### config.mk
export PLATFORM = asap7
export DESIGN_NAME = cache_mem_arbiter_flat
export DESIGN_NICKNAME = d
export VERILOG_FILES = /design/src/rtl/cache_mem_arbiter_if.sv /design/src/rtl/cache_mem_arbiter.sv /design/src/flat_wrapper.sv
export SDC_FILE = /design/constraint.sdc
export NUM_CORES = 1
export LEC_CHECK = 0
export BUFFER_PORTS_ARGS = -buffer_cell BUFx2_ASAP7_75t_R
export CORE_AREA = 1 1 28.8 29
export CORNER = BC
export DETAILED_ROUTE_END_ITERATION = 10
export DIE_AREA = 0 0 29.8 30
export GPL_ROUTABILITY_DRIVEN = 0
export PLACE_DENSITY = 0.3
export SETUP_SLACK_MARGIN = 15.0
export SLEW_MARGIN = 20
export SYNTH_ARGS = -nofsm -noshare
export SYNTH_HDL_FRONTEND = slang
export SYNTH_SLANG_ARGS = --single-unit
### constraint.sdc
# times in ps, capacitances in fF
create_clock -name clk -period 220 [get_ports clk]
set_clock_uncertainty 15 [all_clocks]
set_input_delay 55 -clock clk [delete_from_list [all_inputs] [get_ports clk]]
set_output_delay 55 -clock clk [all_outputs]
set_load 5 [all_outputs]
### src/rtl/cache_mem_arbiter_if.sv
// -----------------------------------------------------------------------------
// cache_mem_arbiter_if
// Block-level miss/memory bus used on every port of the cache memory arbiter.
// One instance per cache requester and one for the shared memory side.
//   read   block read request (level, held until ready)
//   write  block write request (level, held until ready)
//   addr   block address (word address without the 2 offset bits)
//   wdata  write block
//   ready  one-cycle completion strobe
//   rdata  read block, valid with ready
// master: drives the request (a cache, or the arbiter toward memory)
// slave : answers the request (the arbiter toward a cache, or memory)
// -----------------------------------------------------------------------------
interface cache_mem_arbiter_if #(
    parameter int ADDR_W = 28,
    parameter int DATA_W = 128
);
    logic              read;
    logic              write;
    logic [ADDR_W-1:0] addr;
    logic [DATA_W-1:0] wdata;
    logic              ready;
    logic [DATA_W-1:0] rdata;

    modport master (output read, write, addr, wdata, input ready, rdata);
    modport slave  (input read, write, addr, wdata, output ready, rdata);
endinterface

### src/rtl/cache_mem_arbiter.sv
// -----------------------------------------------------------------------------
// cache_mem_arbiter
// Shares the single block-wide memory port between the I-cache (m0) and the
// D-cache (m1). One requester owns the port at a time; ties are broken
// round-robin. A dirty write-back followed by its refill stays under a single
// grant so the other cache cannot interleave.
// Ports:
//   clk           clock, all state on rising edge
//   proc_reset_n  asynchronous active-low reset
//   m0            I-cache requester port (arbiter is the slave)
//   m1            D-cache requester port (arbiter is the slave)
//   mem           external memory port (arbiter is the master)
// Requests, address and data pass through combinationally while granted;
// nothing is buffered or modified. rdata is broadcast to both caches and only
// the one seeing ready consumes it.
// -----------------------------------------------------------------------------
module cache_mem_arbiter #(
    parameter int ADDR_W = 28,
    parameter int DATA_W = 128
) (
    input  logic                 clk,
    input  logic                 proc_reset_n,
    cache_mem_arbiter_if.slave   m0,
    cache_mem_arbiter_if.slave   m1,
    cache_mem_arbiter_if.master  mem
);

    typedef enum logic [1:0] {IDLE, GRANT0, GRANT1} state_t;

    state_t state, state_nxt;
    logic   last, last_nxt;        // most recently granted requester
    logic   wb_lock, wb_lock_nxt;  // write-back done, refill still owed

    // Requester ports gathered into index-able vectors.
    logic [1:0]             rd, wr, req;
    logic [1:0][ADDR_W-1:0] addr;
    logic [1:0][DATA_W-1:0] wdata;

    assign rd    = {m1.read,  m0.read};
    assign wr    = {m1.write, m0.write};
    assign req   = rd | wr;
    assign addr  = {m1.addr,  m0.addr};
    assign wdata = {m1.wdata, m0.wdata};

    logic busy, own;
    assign busy = (state != IDLE);
    assign own  = (state == GRANT1);

    // -------------------------------------------------------------------------
    // State register
    // -------------------------------------------------------------------------
    always_ff @(posedge clk or negedge proc_reset_n) begin
        if (!proc_reset_n) begin
            state   <= IDLE;
            last    <= 1'b1;      // m0 wins the first tie
            wb_lock <= 1'b0;
        end else begin
            state   <= state_nxt;
            last    <= last_nxt;
            wb_lock <= wb_lock_nxt;
        end
    end

    // -------------------------------------------------------------------------
    // Next state
    // -------------------------------------------------------------------------
    always_comb begin
        state_nxt   = state;
        last_nxt    = last;
        wb_lock_nxt = wb_lock;
        case (state)
            IDLE: begin
                wb_lock_nxt = 1'b0;
                // On a tie the requester that was not served last goes first.
                if (req[0] && (!req[1] || last)) begin
                    state_nxt = GRANT0;
                    last_nxt  = 1'b0;
                end else if (req[1]) begin
                    state_nxt = GRANT1;
                    last_nxt  = 1'b1;
                end
            end
            GRANT0, GRANT1: begin
                // On the completion cycle the cache drops its request
                // combinationally, so only the write flag decides here:
                // a finished write-back keeps the grant for the refill.
                if (mem.ready) begin
                    if (wr[own]) begin
                        wb_lock_nxt = 1'b1;
                    end else begin
                        state_nxt   = IDLE;
                        wb_lock_nxt = 1'b0;
                    end
                end else if (!req[own]) begin
                    // Abandoned request, or cache done after the locked pair.
                    state_nxt   = IDLE;
                    wb_lock_nxt = 1'b0;
                end
            end
            default: begin
                state_nxt   = IDLE;
                wb_lock_nxt = 1'b0;
            end
        endcase
    end

    // -------------------------------------------------------------------------
    // Forwarding. All outputs decode from state, so an asynchronous reset
    // forces them low at once.
    // -------------------------------------------------------------------------
    logic              mem_read_c, mem_write_c;
    logic [ADDR_W-1:0] mem_addr_c;
    logic [DATA_W-1:0] mem_wdata_c;
    logic [1:0]        rdy_c;

    always_comb begin
        mem_read_c  = 1'b0;
        mem_write_c = 1'b0;
        mem_addr_c  = '0;
        mem_wdata_c = '0;
        rdy_c       = 2'b00;
        if (busy) begin
            mem_read_c  = rd[own];
            mem_write_c = wr[own];
            mem_addr_c  = addr[own];
            mem_wdata_c = wdata[own];
            rdy_c[own]  = mem.ready;
        end
    end

    assign mem.read  = mem_read_c;
    assign mem.write = mem_write_c;
    assign mem.addr  = mem_addr_c;
    assign mem.wdata = mem_wdata_c;
    assign m0.ready  = rdy_c[0];
    assign m1.ready  = rdy_c[1];
    assign m0.rdata  = mem.rdata;
    assign m1.rdata  = mem.rdata;

    // The lock flag can only be held while a grant is active.
    always_ff @(posedge clk) begin
        if (proc_reset_n && wb_lock) assert (state != IDLE);
    end

endmodule

### src/flat_wrapper.sv
// flat-port wrapper written by rule: the top's interface ports become plain ports
module cache_mem_arbiter_flat 
#(
    parameter int ADDR_W = 28,
    parameter int DATA_W = 128
)
  (clk, proc_reset_n, m0_read, m0_write, m0_addr, m0_wdata, m0_ready, m0_rdata, m1_read, m1_write, m1_addr, m1_wdata, m1_ready, m1_rdata, mem_read, mem_write, mem_addr, mem_wdata, mem_ready, mem_rdata);
  cache_mem_arbiter_if #(.ADDR_W(ADDR_W), .DATA_W(DATA_W)) m0_i ();
  cache_mem_arbiter_if #(.ADDR_W(ADDR_W), .DATA_W(DATA_W)) m1_i ();
  cache_mem_arbiter_if #(.ADDR_W(ADDR_W), .DATA_W(DATA_W)) mem_i ();
  input  logic clk;
  input  logic proc_reset_n;
  input wire logic [$bits(m0_i.read)-1:0] m0_read;
  input wire logic [$bits(m0_i.write)-1:0] m0_write;
  input wire logic [$bits(m0_i.addr)-1:0] m0_addr;
  input wire logic [$bits(m0_i.wdata)-1:0] m0_wdata;
  output wire logic [$bits(m0_i.ready)-1:0] m0_ready;
  output wire logic [$bits(m0_i.rdata)-1:0] m0_rdata;
  input wire logic [$bits(m1_i.read)-1:0] m1_read;
  input wire logic [$bits(m1_i.write)-1:0] m1_write;
  input wire logic [$bits(m1_i.addr)-1:0] m1_addr;
  input wire logic [$bits(m1_i.wdata)-1:0] m1_wdata;
  output wire logic [$bits(m1_i.ready)-1:0] m1_ready;
  output wire logic [$bits(m1_i.rdata)-1:0] m1_rdata;
  output wire logic [$bits(mem_i.read)-1:0] mem_read;
  output wire logic [$bits(mem_i.write)-1:0] mem_write;
  output wire logic [$bits(mem_i.addr)-1:0] mem_addr;
  output wire logic [$bits(mem_i.wdata)-1:0] mem_wdata;
  input wire logic [$bits(mem_i.ready)-1:0] mem_ready;
  input wire logic [$bits(mem_i.rdata)-1:0] mem_rdata;
  assign m0_i.read = m0_read;
  assign m0_i.write = m0_write;
  assign m0_i.addr = m0_addr;
  assign m0_i.wdata = m0_wdata;
  assign m0_ready = m0_i.ready;
  assign m0_rdata = m0_i.rdata;
  assign m1_i.read = m1_read;
  assign m1_i.write = m1_write;
  assign m1_i.addr = m1_addr;
  assign m1_i.wdata = m1_wdata;
  assign m1_ready = m1_i.ready;
  assign m1_rdata = m1_i.rdata;
  assign mem_read = mem_i.read;
  assign mem_write = mem_i.write;
  assign mem_addr = mem_i.addr;
  assign mem_wdata = mem_i.wdata;
  assign mem_i.ready = mem_ready;
  assign mem_i.rdata = mem_rdata;
  cache_mem_arbiter #(.ADDR_W(ADDR_W), .DATA_W(DATA_W)) u_core (.clk(clk), .proc_reset_n(proc_reset_n), .m0(m0_i), .m1(m1_i), .mem(mem_i));
endmodule
# ---- After elaboration in Yosys (flattened, before gate mapping)
# Index checks and enable logic that the tools add are counted.
dict set report totals {
  n_memories 0
  elab_cells 46
  latch_bits 0
  mem_bits_rw 0
  in_bits 447
  out_inout_bits 416
  reg_bits 3
  rom_bits 0
}
dict set report classes {
  div_mod_pow 0
  shifts 0
  magnitude_cmp 2
  addsub 0
  n_eq_ne 5
  mul 0
  muxes 25
  bitwise_logic 2
  reduce_logical 10
}
# cell n
set op_table {}
lappend op_table {{$mux 128} 3}
lappend op_table {{$mux 28} 3}
lappend op_table {{$mux 2} 6}
lappend op_table {{$mux 1} 11}
lappend op_table {{$ne 3x3->1 const B} 2}
lappend op_table {{$pmux 2 s2} 1}
lappend op_table {{$reduce_bool 2->1} 2}
lappend op_table {{$ne 3x1->1 const B} 1}
lappend op_table {{$reduce_and 3->1} 1}
lappend op_table {{$and 2x2->2} 1}
lappend op_table {{$eq 2x1->1 const B} 1}
lappend op_table {{$eq 2x2->1 const B} 1}
lappend op_table {{$logic_and 1x1->1} 2}
lappend op_table {{$logic_not 2->1} 1}
lappend op_table {{$lt 1x2->1 const B} 1}
lappend op_table {{$or 2x2->2} 1}
lappend op_table {{$reduce_and 2->1} 1}
lappend op_table {{$reduce_or 2->1} 1}
lappend op_table {{$demux 1 s1} 1}
lappend op_table {{$ge 1x1->1 const B} 1}
lappend op_table {{$logic_not 1->1} 1}
lappend op_table {{$logic_or 1x1->1} 1}

# ---- Logic depth before layout (Yosys ltp)
# Gate-level depths: netlist of run 1.
dict set report depth {
  depth_word 7
  mapped_depth 5
  mapped_depth_nobuf 3
}

# ---- Least setup slack after synthesis of run 1
# OpenSTA, ideal clock, no wires.
dict set report synth_path {
  path_kind {flip-flop to output port}
  from {register u_core.state[0]}
  to {output port mem_wdata[100]}
  arrival_ps 141.1
  stages_incl_launch_ff 5
  n_path_buf 2
  setup_slack_ps 8.9
  cell_sequence {DFFASRHQNx1 > AND2x4 > BUFx12f > BUFx6f > AO22x2}
}
dict set report synth_via {
  elab_chain_cells 4
}
# element line
set synth_lines {}
lappend synth_lines {{from (decl)} cache_mem_arbiter.sv:30} ;# state_t state, state_nxt;
lappend synth_lines {{from (signal assigned)} cache_mem_arbiter.sv:58} ;# state <= state_nxt;
lappend synth_lines {{$eq 2x2->1} cache_mem_arbiter.sv:47} ;# assign own = (state == GRANT1);
lappend synth_lines {{$mux 128 (implied by the code) (2 in series)} cache_mem_arbiter.sv:126} ;# mem_wdata_c = wdata[own];
lappend synth_lines {{$mux 128 *} cache_mem_arbiter.sv:122} ;# if (busy) begin
lappend synth_lines {{to (decl)} flat_wrapper.sv:28} ;# output wire logic [$bits(mem_i.wdata)-1:0] mem_wdata;
# Mark *: on every way between the ends. The rest lies on a longest branch, timed or not. The select of a mux whose other input is x is not followed.

# ---- Worst setup path after layout of run 1
dict set report layout_path {
  from {register u_core.state[0]}
  to {output port mem_addr[12]}
}
dict set report layout_via {
  elab_chain_cells 4
}
# element line
set layout_lines {}
lappend layout_lines {{$eq 2x2->1} cache_mem_arbiter.sv:47}
lappend layout_lines {{$mux 28 (implied by the code) (2 in series)} cache_mem_arbiter.sv:125} ;# mem_addr_c = addr[own];
lappend layout_lines {{$mux 28 *} cache_mem_arbiter.sv:122}
lappend layout_lines {{to (decl)} flat_wrapper.sv:27} ;# output wire logic [$bits(mem_i.addr)-1:0] mem_addr;
# Marked as above.

==> results.cfg, run 1 <==
[timing]
finalSetupViolCount = 159
tns_ps = -5411
period_needed_ps = 260.9
finalHoldViolations = 0
fmax_ghz = 3.833
tightest_slew_ps = 38.59
setup_ws_ps = -40.89
rsz0062_at_grt = yes
relSlewSlack = 0.8794
min_period_over_period = 1.186
drv_slew = 0

[synthesis]
syn_avg_cell_area_sq_um = 0.1016
synth_ff_type = DFFASRHQNx1
ys_warn_count = 1
ys_ff_latch = 3
synthDistinctLibCells = 22
async_flop_share = 1.000
ys_seq_area_frac = 0.02356
synth_cells = 475
syn_area_sq_um = 48.27

[floorplan]
boundaryPins = 863
die_area_sq_um = 894.0
die_h_um = 30
rows = 103
coreArea_sq_um = 771.9
die_x_um = 29.80
start_util = 0.06254

[clock_tree]
htreeDepth = 1
cts_num_sinks = 3
cts_tree = done
clk_pin_slew_worst_paths_ps = 6
cts_buffer_depth = 2
clockRootBuffer = BUFx8
ctsHoldBuffers = 0
tritoncts.num_buffers = 3
clk_latency_ps = 30

[critical_path]
required_ps = 150
critPathLaunchType = register
crit_arrival_ps = 191
criticalPathCategory = register to output port
cp-end-kind = output port
crit_fanout = 12

[global_route]
grt.total_usage = 0.03531
grt_pass1_vias = 5689
grt_pass1_wl_um = 3808
grt_max_degree = 27
grt_overflow = 0

[detailed_routing]
drc = 0
drtPass1Iterations = 4
wl_per_cell_um = 3.050
drtIter0Drc = 87
routed_wl_um = 2952
vias_per_cell = 5.966
via_count = 5775
ant_nets = 0

[power]
combPwrFrac = 0.960
seqPwrFrac = 0.015
pwr_density_cell_nw_per_um2 = 38860
p_switching_mw = 1.512
total_leakage_power_nw = 45.34
irDropWorstVdd_mv = 6.516
p_sw_frac = 0.4866
p_clk_frac = 0.025
power.internal_mw = 1.595

[layout]
fill_cells = 2958
syn2layout_area_growth_pct = 65.57
final_common_cell = BUFx2
num_antenna_cells = 0
most-common-layout-cells = BUFx2, AO22x2, BUFx6f
fin_nets = 1158
drive_above_1_share = 0.9380

[status]
status = finished with violations
violations = setup timing

[job]
max-cap-violations = 0

[placed_design]
dp_slack_ps = -16.86
port_buffers = 478
hpwl_um = 2566

[worst_hold_path]
hold_path_class = input port to asynchronous set/reset pin
## cell families (layout without fill, tap and decap cells)
group                  after synthesis  after routing  synth area share
AOI/OAI and AO/OA                  166            166            0.4854
buffers and inverters              294            527            0.4678
and+or+nand+nor                     11             11           0.02235
DFF                                  3              3           0.02356
other                                1              3         0.0009061
## synth_stat cells, types with 2 or more instances
library cell | count | area share
BUFx2 | 275 | 0.42
INVx1 | 2 | 0.0018
AND4x1 | 3 | 0.0063
OA21x2 | 4 | 0.0085
BUFx6f | 14 | 0.042
DFFASRHQNx1 | 3 | 0.024
AND3x1 | 2 | 0.0036
AO22x1 | 38 | 0.10
AO22x2 | 120 | 0.36
INVx3 | 2 | 0.0030
## worst max-delay path, stage by stage, from the launching register on
cell	delay, ps
DFFASRHQNx1	41
BUFx3	17
AND2x6	21
BUFx6f	20
BUFx6f	16
AO22x1	20
BUFx2	20
## worst paths after layout
kind | slack [ps] | cells after the start | end | startpoint
max in group asynchronous | 169 | 1 | u_core.last$_DFFE_PN1P_ | proc_reset_n
worst min register to register | 44 | 2 | u_core.last$_DFFE_PN1P_ | u_core.last$_DFFE_PN1P_
worst min-delay path | 4 | 1 | u_core.state[1]$_DFFE_PN0P_ | proc_reset_n
worst max-delay path | -41 | 6 | mem_addr[12] | u_core.state[0]$_DFFE_PN0P_
worst max register to register | 36 | 7 | u_core.state[0]$_DFFE_PN0P_ | u_core.state[0]$_DFFE_PN0P_
min in group clk | 43 | 3 | u_core.state[0]$_DFFE_PN0P_ | m0_write
## metal layers
layer	track usage	wire, um
M7	0	1
M6	0.01979	155
M5	0.03316	511
M4	0.02259	426
M3	0.05230	986
M2	0.05967	870
## state kept, by name, indices dropped and copies added, names as in the netlist
| name | flops |
|---|---|
| u_core.last | 1 |
| u_core.state | 2 |
## power groups by stage
stage	logic [mW]	registers, mW	clock network, mW
2_1_floorplan	1.95	0.0530	0
3_3_place_gp	2.51	0.0467	0
3_5_place_dp	2.50	0.0465	0
4_1_cts	2.63	0.0463	0.0798
5_1_grt	3.09	0.0465	0.0811
6_report	2.98	0.0454	0.0791
## layout make-up
| class | count | area [sq um] | area share |
|---|---|---|---|
| inverter | 4 | 0.2333 | 0.002919 |
| tap | 258 | 7.523 | 0.09413 |
| sequential | 3 | 1.137 | 0.01423 |
| timing repair buffer | 519 | 45.59 | 0.5704 |
| multi-input combinational | 177 | 24.71 | 0.3092 |
| clock buffer | 4 | 0.5978 | 0.007479 |
| tie | 3 | 0.1312 | 0.001642 |
## what timing repair did
action | in CTS | in global routing
gates cloned | 0 | 5
setup buffers | 1 | 8
resized for setup | 63 | 172
setup endpoints to repair | 160 | 160
pin swaps | 1 | 3
## per-stage QoR
stage          hold WS, ps  area [sq um]  instances  total power [mW]  utilization
2_1_floorplan        14.21         48.46        477             1.999            -
3_3_place_gp         37.79         71.73        950             2.559      0.09293
3_5_place_dp         37.74         71.73        950             2.543      0.09293
4_1_cts              4.744         74.18        955             2.753      0.09611
5_1_grt              5.059         79.93        968             3.215       0.1035
6_report             4.071         79.93        968             3.106       0.1035
No activity file was read; power rests on OpenSTA's default activity.
==> inputs of run 2 (changes only) <==
- CELL_PAD_IN_SITES_DETAIL_PLACEMENT: not set -> 1
- CELL_PAD_IN_SITES_GLOBAL_PLACEMENT: not set -> 2
- CORE_AREA: 1 1 28.8 29 -> 1 1 28.2 28.4
- DIE_AREA: 0 0 29.8 30 -> 0 0 29.2 29.4
- PLACE_DENSITY: 0.3 -> 0.59
==> results.cfg, run 2 (synthesis gave the netlist of run 1 again) <==
[status]
status = finished with violations
violations = setup timing

[power]
irDropWorstVdd_mv = 12.75
total_leakage_power_nw = 53.20
fin_total_pwr_mw = 3.548
pwr_density_cell_nw_per_um2 = 41290

[layout]
drive_above_1_share = 0.9497
regMostFlops = u_core.state
syn2layout_area_growth_pct = 77.98
fill_cells = 3136
largest_reg_flops = 2
final_common_cell = BUFx2
num_antenna_cells = 0
final_core_util = 0.1160
most-common-layout-cells = BUFx2, AO22x2, BUFx6f
top_regs = u_core.state: 2 flops, u_core.last: 1 flops
design_area_sq_um = 85.92
fin_nets = 1164

[critical_path]
cp_cell_sequence = BUFx3, INVx5, BUFx12f, BUFx6f, AO22x2, BUFx2
cp_num_buf_inv = 5
crit_fanout = 11
slowest_delay_ps = 46
cp-end-kind = output port
critPathLaunchType = register
crit_arrival_ps = 194
crit_family = buffers and inverters
slowest_stage = DFFASRHQNx1
criticalPathCategory = register to output port
required_ps = 150

[global_route]
grt_pass1_vias = 6153
gr-usage-m2 = 0.07030
grt_max_degree = 35
grt_overflow = 0
grt_util_m3 = 0.07998
grt_use_m4 = 0.03615
grt.total_usage = 0.04608
grt_pass1_wl_um = 4629
busiest_layer = M3

[timing]
rsz0062_at_grt = yes
setup_ws_ps = -44.40
tightest_slew_ps = 34.38
finalSetupViolCount = 160
period_needed_ps = 264.4
drv_slew = 0
fmax_ghz = 3.782
finalHoldViolations = 0
relSlewSlack = 0.8926
min_period_over_period = 1.202

[detailed_routing]
wl_per_cell_um = 3.737
routed_wl_um = 3621
drtIter0Drc = 57
ant_nets = 0
via_count = 5925
drtPass1Iterations = 3
vias_per_cell = 6.115
drc = 0

[clock_tree]
cts_buffer_depth = 2
clk_latency_ps = 31
cts_tree = done
clockRootBuffer = BUFx8
ctsHoldBuffers = 0
htreeDepth = 1
cts_num_sinks = 3
clk_pin_slew_worst_paths_ps = 6
tritoncts.num_buffers = 3

[placed_design]
hpwl_um = 3044
place_area_sq_um = 70.92
port_buffers = 478
dp_slack_ps = -21.97

[worst_hold_path]
hold_path_class = input port to asynchronous set/reset pin

[floorplan]
die_x_um = 29.20
die_h_um = 29.40
rows = 101
die_area_sq_um = 858.5
boundaryPins = 863
coreArea_sq_um = 740.7
start_util = 0.06517

[job]
max-cap-violations = 0
## run 2: worst paths after layout
check / startpoint / end / slack (ps) / depth (start not counted)
worst max-delay path: u_core.state[0]$_DFFE_PN0P_ / mem_wdata[79] / -44 / 6
worst min-delay path: proc_reset_n / u_core.state[0]$_DFFE_PN0P_ / 3 / 1
worst max register to register: u_core.state[0]$_DFFE_PN0P_ / u_core.state[0]$_DFFE_PN0P_ / 33 / 6
worst min register to register: u_core.last$_DFFE_PN1P_ / u_core.last$_DFFE_PN1P_ / 44 / 2
max in group asynchronous: proc_reset_n / u_core.last$_DFFE_PN1P_ / 170 / 1
min in group clk: u_core.last$_DFFE_PN1P_ / u_core.last$_DFFE_PN1P_ / 44 / 2
## run 2: report_power, final
group	switching [mW]	internal, mW	total, mW
Sequential	0.0112	0.0356	0.0468
Clock	0.0127	0.0670	0.0797
Combinational	1.62	1.80	3.42
Total	1.65	1.90	3.55
## run 2: through the flow
step / std cells / TNS [ps] / hold WS, ps
after floorplan: 477 / 0 / 14.21
after global placement: 940 / -1938 / 36.31
after detailed placement: 940 / -1751 / 36.67
after CTS: 960 / -5940 / 2.600
after global routing: 969 / -6982 / 4.313
final: 969 / -5789 / 3.003
## run 2: metal layers
| metal | share of wire | routed length, um | up-vias |
|---|---|---|---|
| M1 | - | - | 1946 |
| M2 | 0.27 | 991 | 2692 |
| M3 | 0.39 | 1411 | 608 |
| M4 | 0.16 | 573 | 497 |
| M5 | 0.14 | 510 | 176 |
| M6 | 0.034 | 124 | 6 |
| M7 | 0.0025 | 9 | - |
## run 2: repair_timing
action,4_1_cts,5_1_grt
gates cloned,9,6
setup buffers,7,4
setup endpoints to repair,160,160
gates resized for setup,200,226
pin swaps,31,48
## run 2: layout make-up
| type | count | area (sq um) | area share |
|---|---|---|---|
| Clock buffer | 4 | 0.5978 | 0.006957 |
| Sequential cell | 3 | 1.137 | 0.01324 |
| Tie cell | 3 | 0.1312 | 0.001527 |
| Tap cell | 253 | 7.377 | 0.08586 |
| Timing Repair Buffer | 524 | 51.44 | 0.5987 |
| Multi-Input combinational cell | 178 | 24.98 | 0.2907 |
| Inverter | 4 | 0.2624 | 0.003054 |
==> inputs of run 3 (changes only) <==
- BUFFER_PORTS_ARGS: -buffer_cell BUFx2_ASAP7_75t_R -> -buffer_cell BUFx3_ASAP7_75t_R
- HOLD_SLACK_MARGIN: not set -> 6.0
==> results.cfg, run 3 (synthesis gave the netlist of run 1 again) <==
[critical_path]
criticalPathCategory = register to output port
crit_arrival_ps = 190
cp_cell_sequence = BUFx6f, BUFx3, BUFx6f, AND2x4, BUFx12f, AO22x2, BUFx6f
crit_family = buffers and inverters
cp_num_buf_inv = 5
critPathLaunchType = register
slowest_stage = DFFASRHQNx1
cp-end-kind = output port
crit_fanout = 5
slowest_delay_ps = 44
required_ps = 150
worst_path_most_repeated_cell = BUFx6f

[timing]
tightest_slew_ps = 43.33
drv_slew = 0
tns_ps = -5224
finalHoldViolations = 0
final.hold.worst_slack_ps = 13.94
setup_ws_ps = -39.75
period_needed_ps = 259.8
relSlewSlack = 0.8646
finalSetupViolCount = 160
rsz0062_at_grt = yes
min_period_over_period = 1.181
fmax_ghz = 3.850

[floorplan]
die_h_um = 29.40
coreArea_sq_um = 740.7
die_area_sq_um = 858.5
rows = 101
start_util = 0.06517
die_x_um = 29.20
boundaryPins = 863

[power]
irDropWorstVdd_mv = 12.33
total_leakage_power_nw = 59.99
pwr_density_cell_nw_per_um2 = 39510
fin_total_pwr_mw = 3.566

[clock_tree]
clk_latency_ps = 31
cts_buffer_depth = 2
htreeDepth = 1
cts_num_sinks = 3
cts_tree = done
clk_pin_slew_worst_paths_ps = 6
tritoncts.num_buffers = 3
clockRootBuffer = BUFx8

[layout]
final_cells = 974
most-common-layout-cells = BUFx3, AO22x2, BUFx6f
regMostFlops = u_core.state
top_regs = u_core.state: 2 flops, u_core.last: 1 flops
largest_reg_flops = 2
final_core_util = 0.1219
syn2layout_area_growth_pct = 86.98
final_common_cell = BUFx3
drive_above_1_share = 0.9501
fin_nets = 1169
num_antenna_cells = 0

[status]
violations = setup timing
status = finished with violations

[global_route]
grt.total_usage = 0.04790
grt_overflow = 0
grt_max_degree = 42
grt_pass1_vias = 6062
grt_pass1_wl_um = 4775

[detailed_routing]
drc = 0
drtIter0Drc = 53
vias_per_cell = 6.084
ant_nets = 0
wl_per_cell_um = 3.858
routed_wl_um = 3758
via_count = 5926
drtPass1Iterations = 2

[placed_design]
hpwl_um = 3090
port_buffers = 478
place_inst = 938

[worst_hold_path]
hold_path_class = input port to asynchronous set/reset pin

[job]
max-cap-violations = 0
run 3: cell count changes in the layout (fill, tap and decap cells not counted), moves of 2 or more:
cell,delta
BUFx12f,-4
BUFx2,-347
BUFx3,+365
BUFx4,+2
BUFx4f,-6
BUFx6f,-7
run 3: cell type report:
class | count | area [sq um]
flip-flops and latches | 3 | 1.137
repair buffers | 527 | 55.51
clock buffers | 4 | 0.5978
well taps | 253 | 7.377
inverters | 4 | 0.2770
multi-input cells | 179 | 25.15
tie cells | 3 | 0.1312
fillers | 3158 | 650.4
repair inverters | 1 | 0.08748
run 3: metal layers:
metal  track usage  routed length [um]  vias up
M1               -                   -     1957
M2         0.07443                1057     2628
M3         0.08313                1474      622
M4         0.03726                 574      509
M5         0.03571                 522      196
M6         0.01513                 118       14
M7        0.001042                  10        -
run 3: worst paths after layout:
kind                                        startpoint                     endpoint  slack, ps  cells after the start
setup / recovery           u_core.state[0]$_DFFE_PN0P_                mem_wdata[69]        -40                      7
hold / removal                            proc_reset_n  u_core.state[0]$_DFFE_PN0P_         14                      2
setup reg to reg           u_core.state[0]$_DFFE_PN0P_  u_core.state[0]$_DFFE_PN0P_         33                      5
hold reg to reg                u_core.last$_DFFE_PN1P_      u_core.last$_DFFE_PN1P_         45                      2
max in group asynchronous                 proc_reset_n      u_core.last$_DFFE_PN1P_        158                      2
min in group clk                             mem_ready  u_core.state[0]$_DFFE_PN0P_         41                      3
run 3: metrics by stage:
step / setup WS [ps] / area [sq um]
floorplan: 10.60 / 48.46
global placement: -21.62 / 77.42
detailed placement: -19.82 / 77.42
CTS: -39.57 / 86.30
global route: -49.49 / 90.26
finish: -39.75 / 90.26
run 3: power by group:
group	internal [mW]	switching [mW]
Clock	0.0670	0.0122
Combinational	1.82	1.62
Sequential	0.0356	0.0106
run 3: timing repair:
item / in CTS / in global routing
gates resized for setup: 201 / 74
pin swaps: 27 / 24
hold endpoints to repair: 3 / 0
setup buffers: 9 / 4
cloned: 9 / 9
hold buffers: 1 / 0
endpoints found under the setup margin: 160 / 160
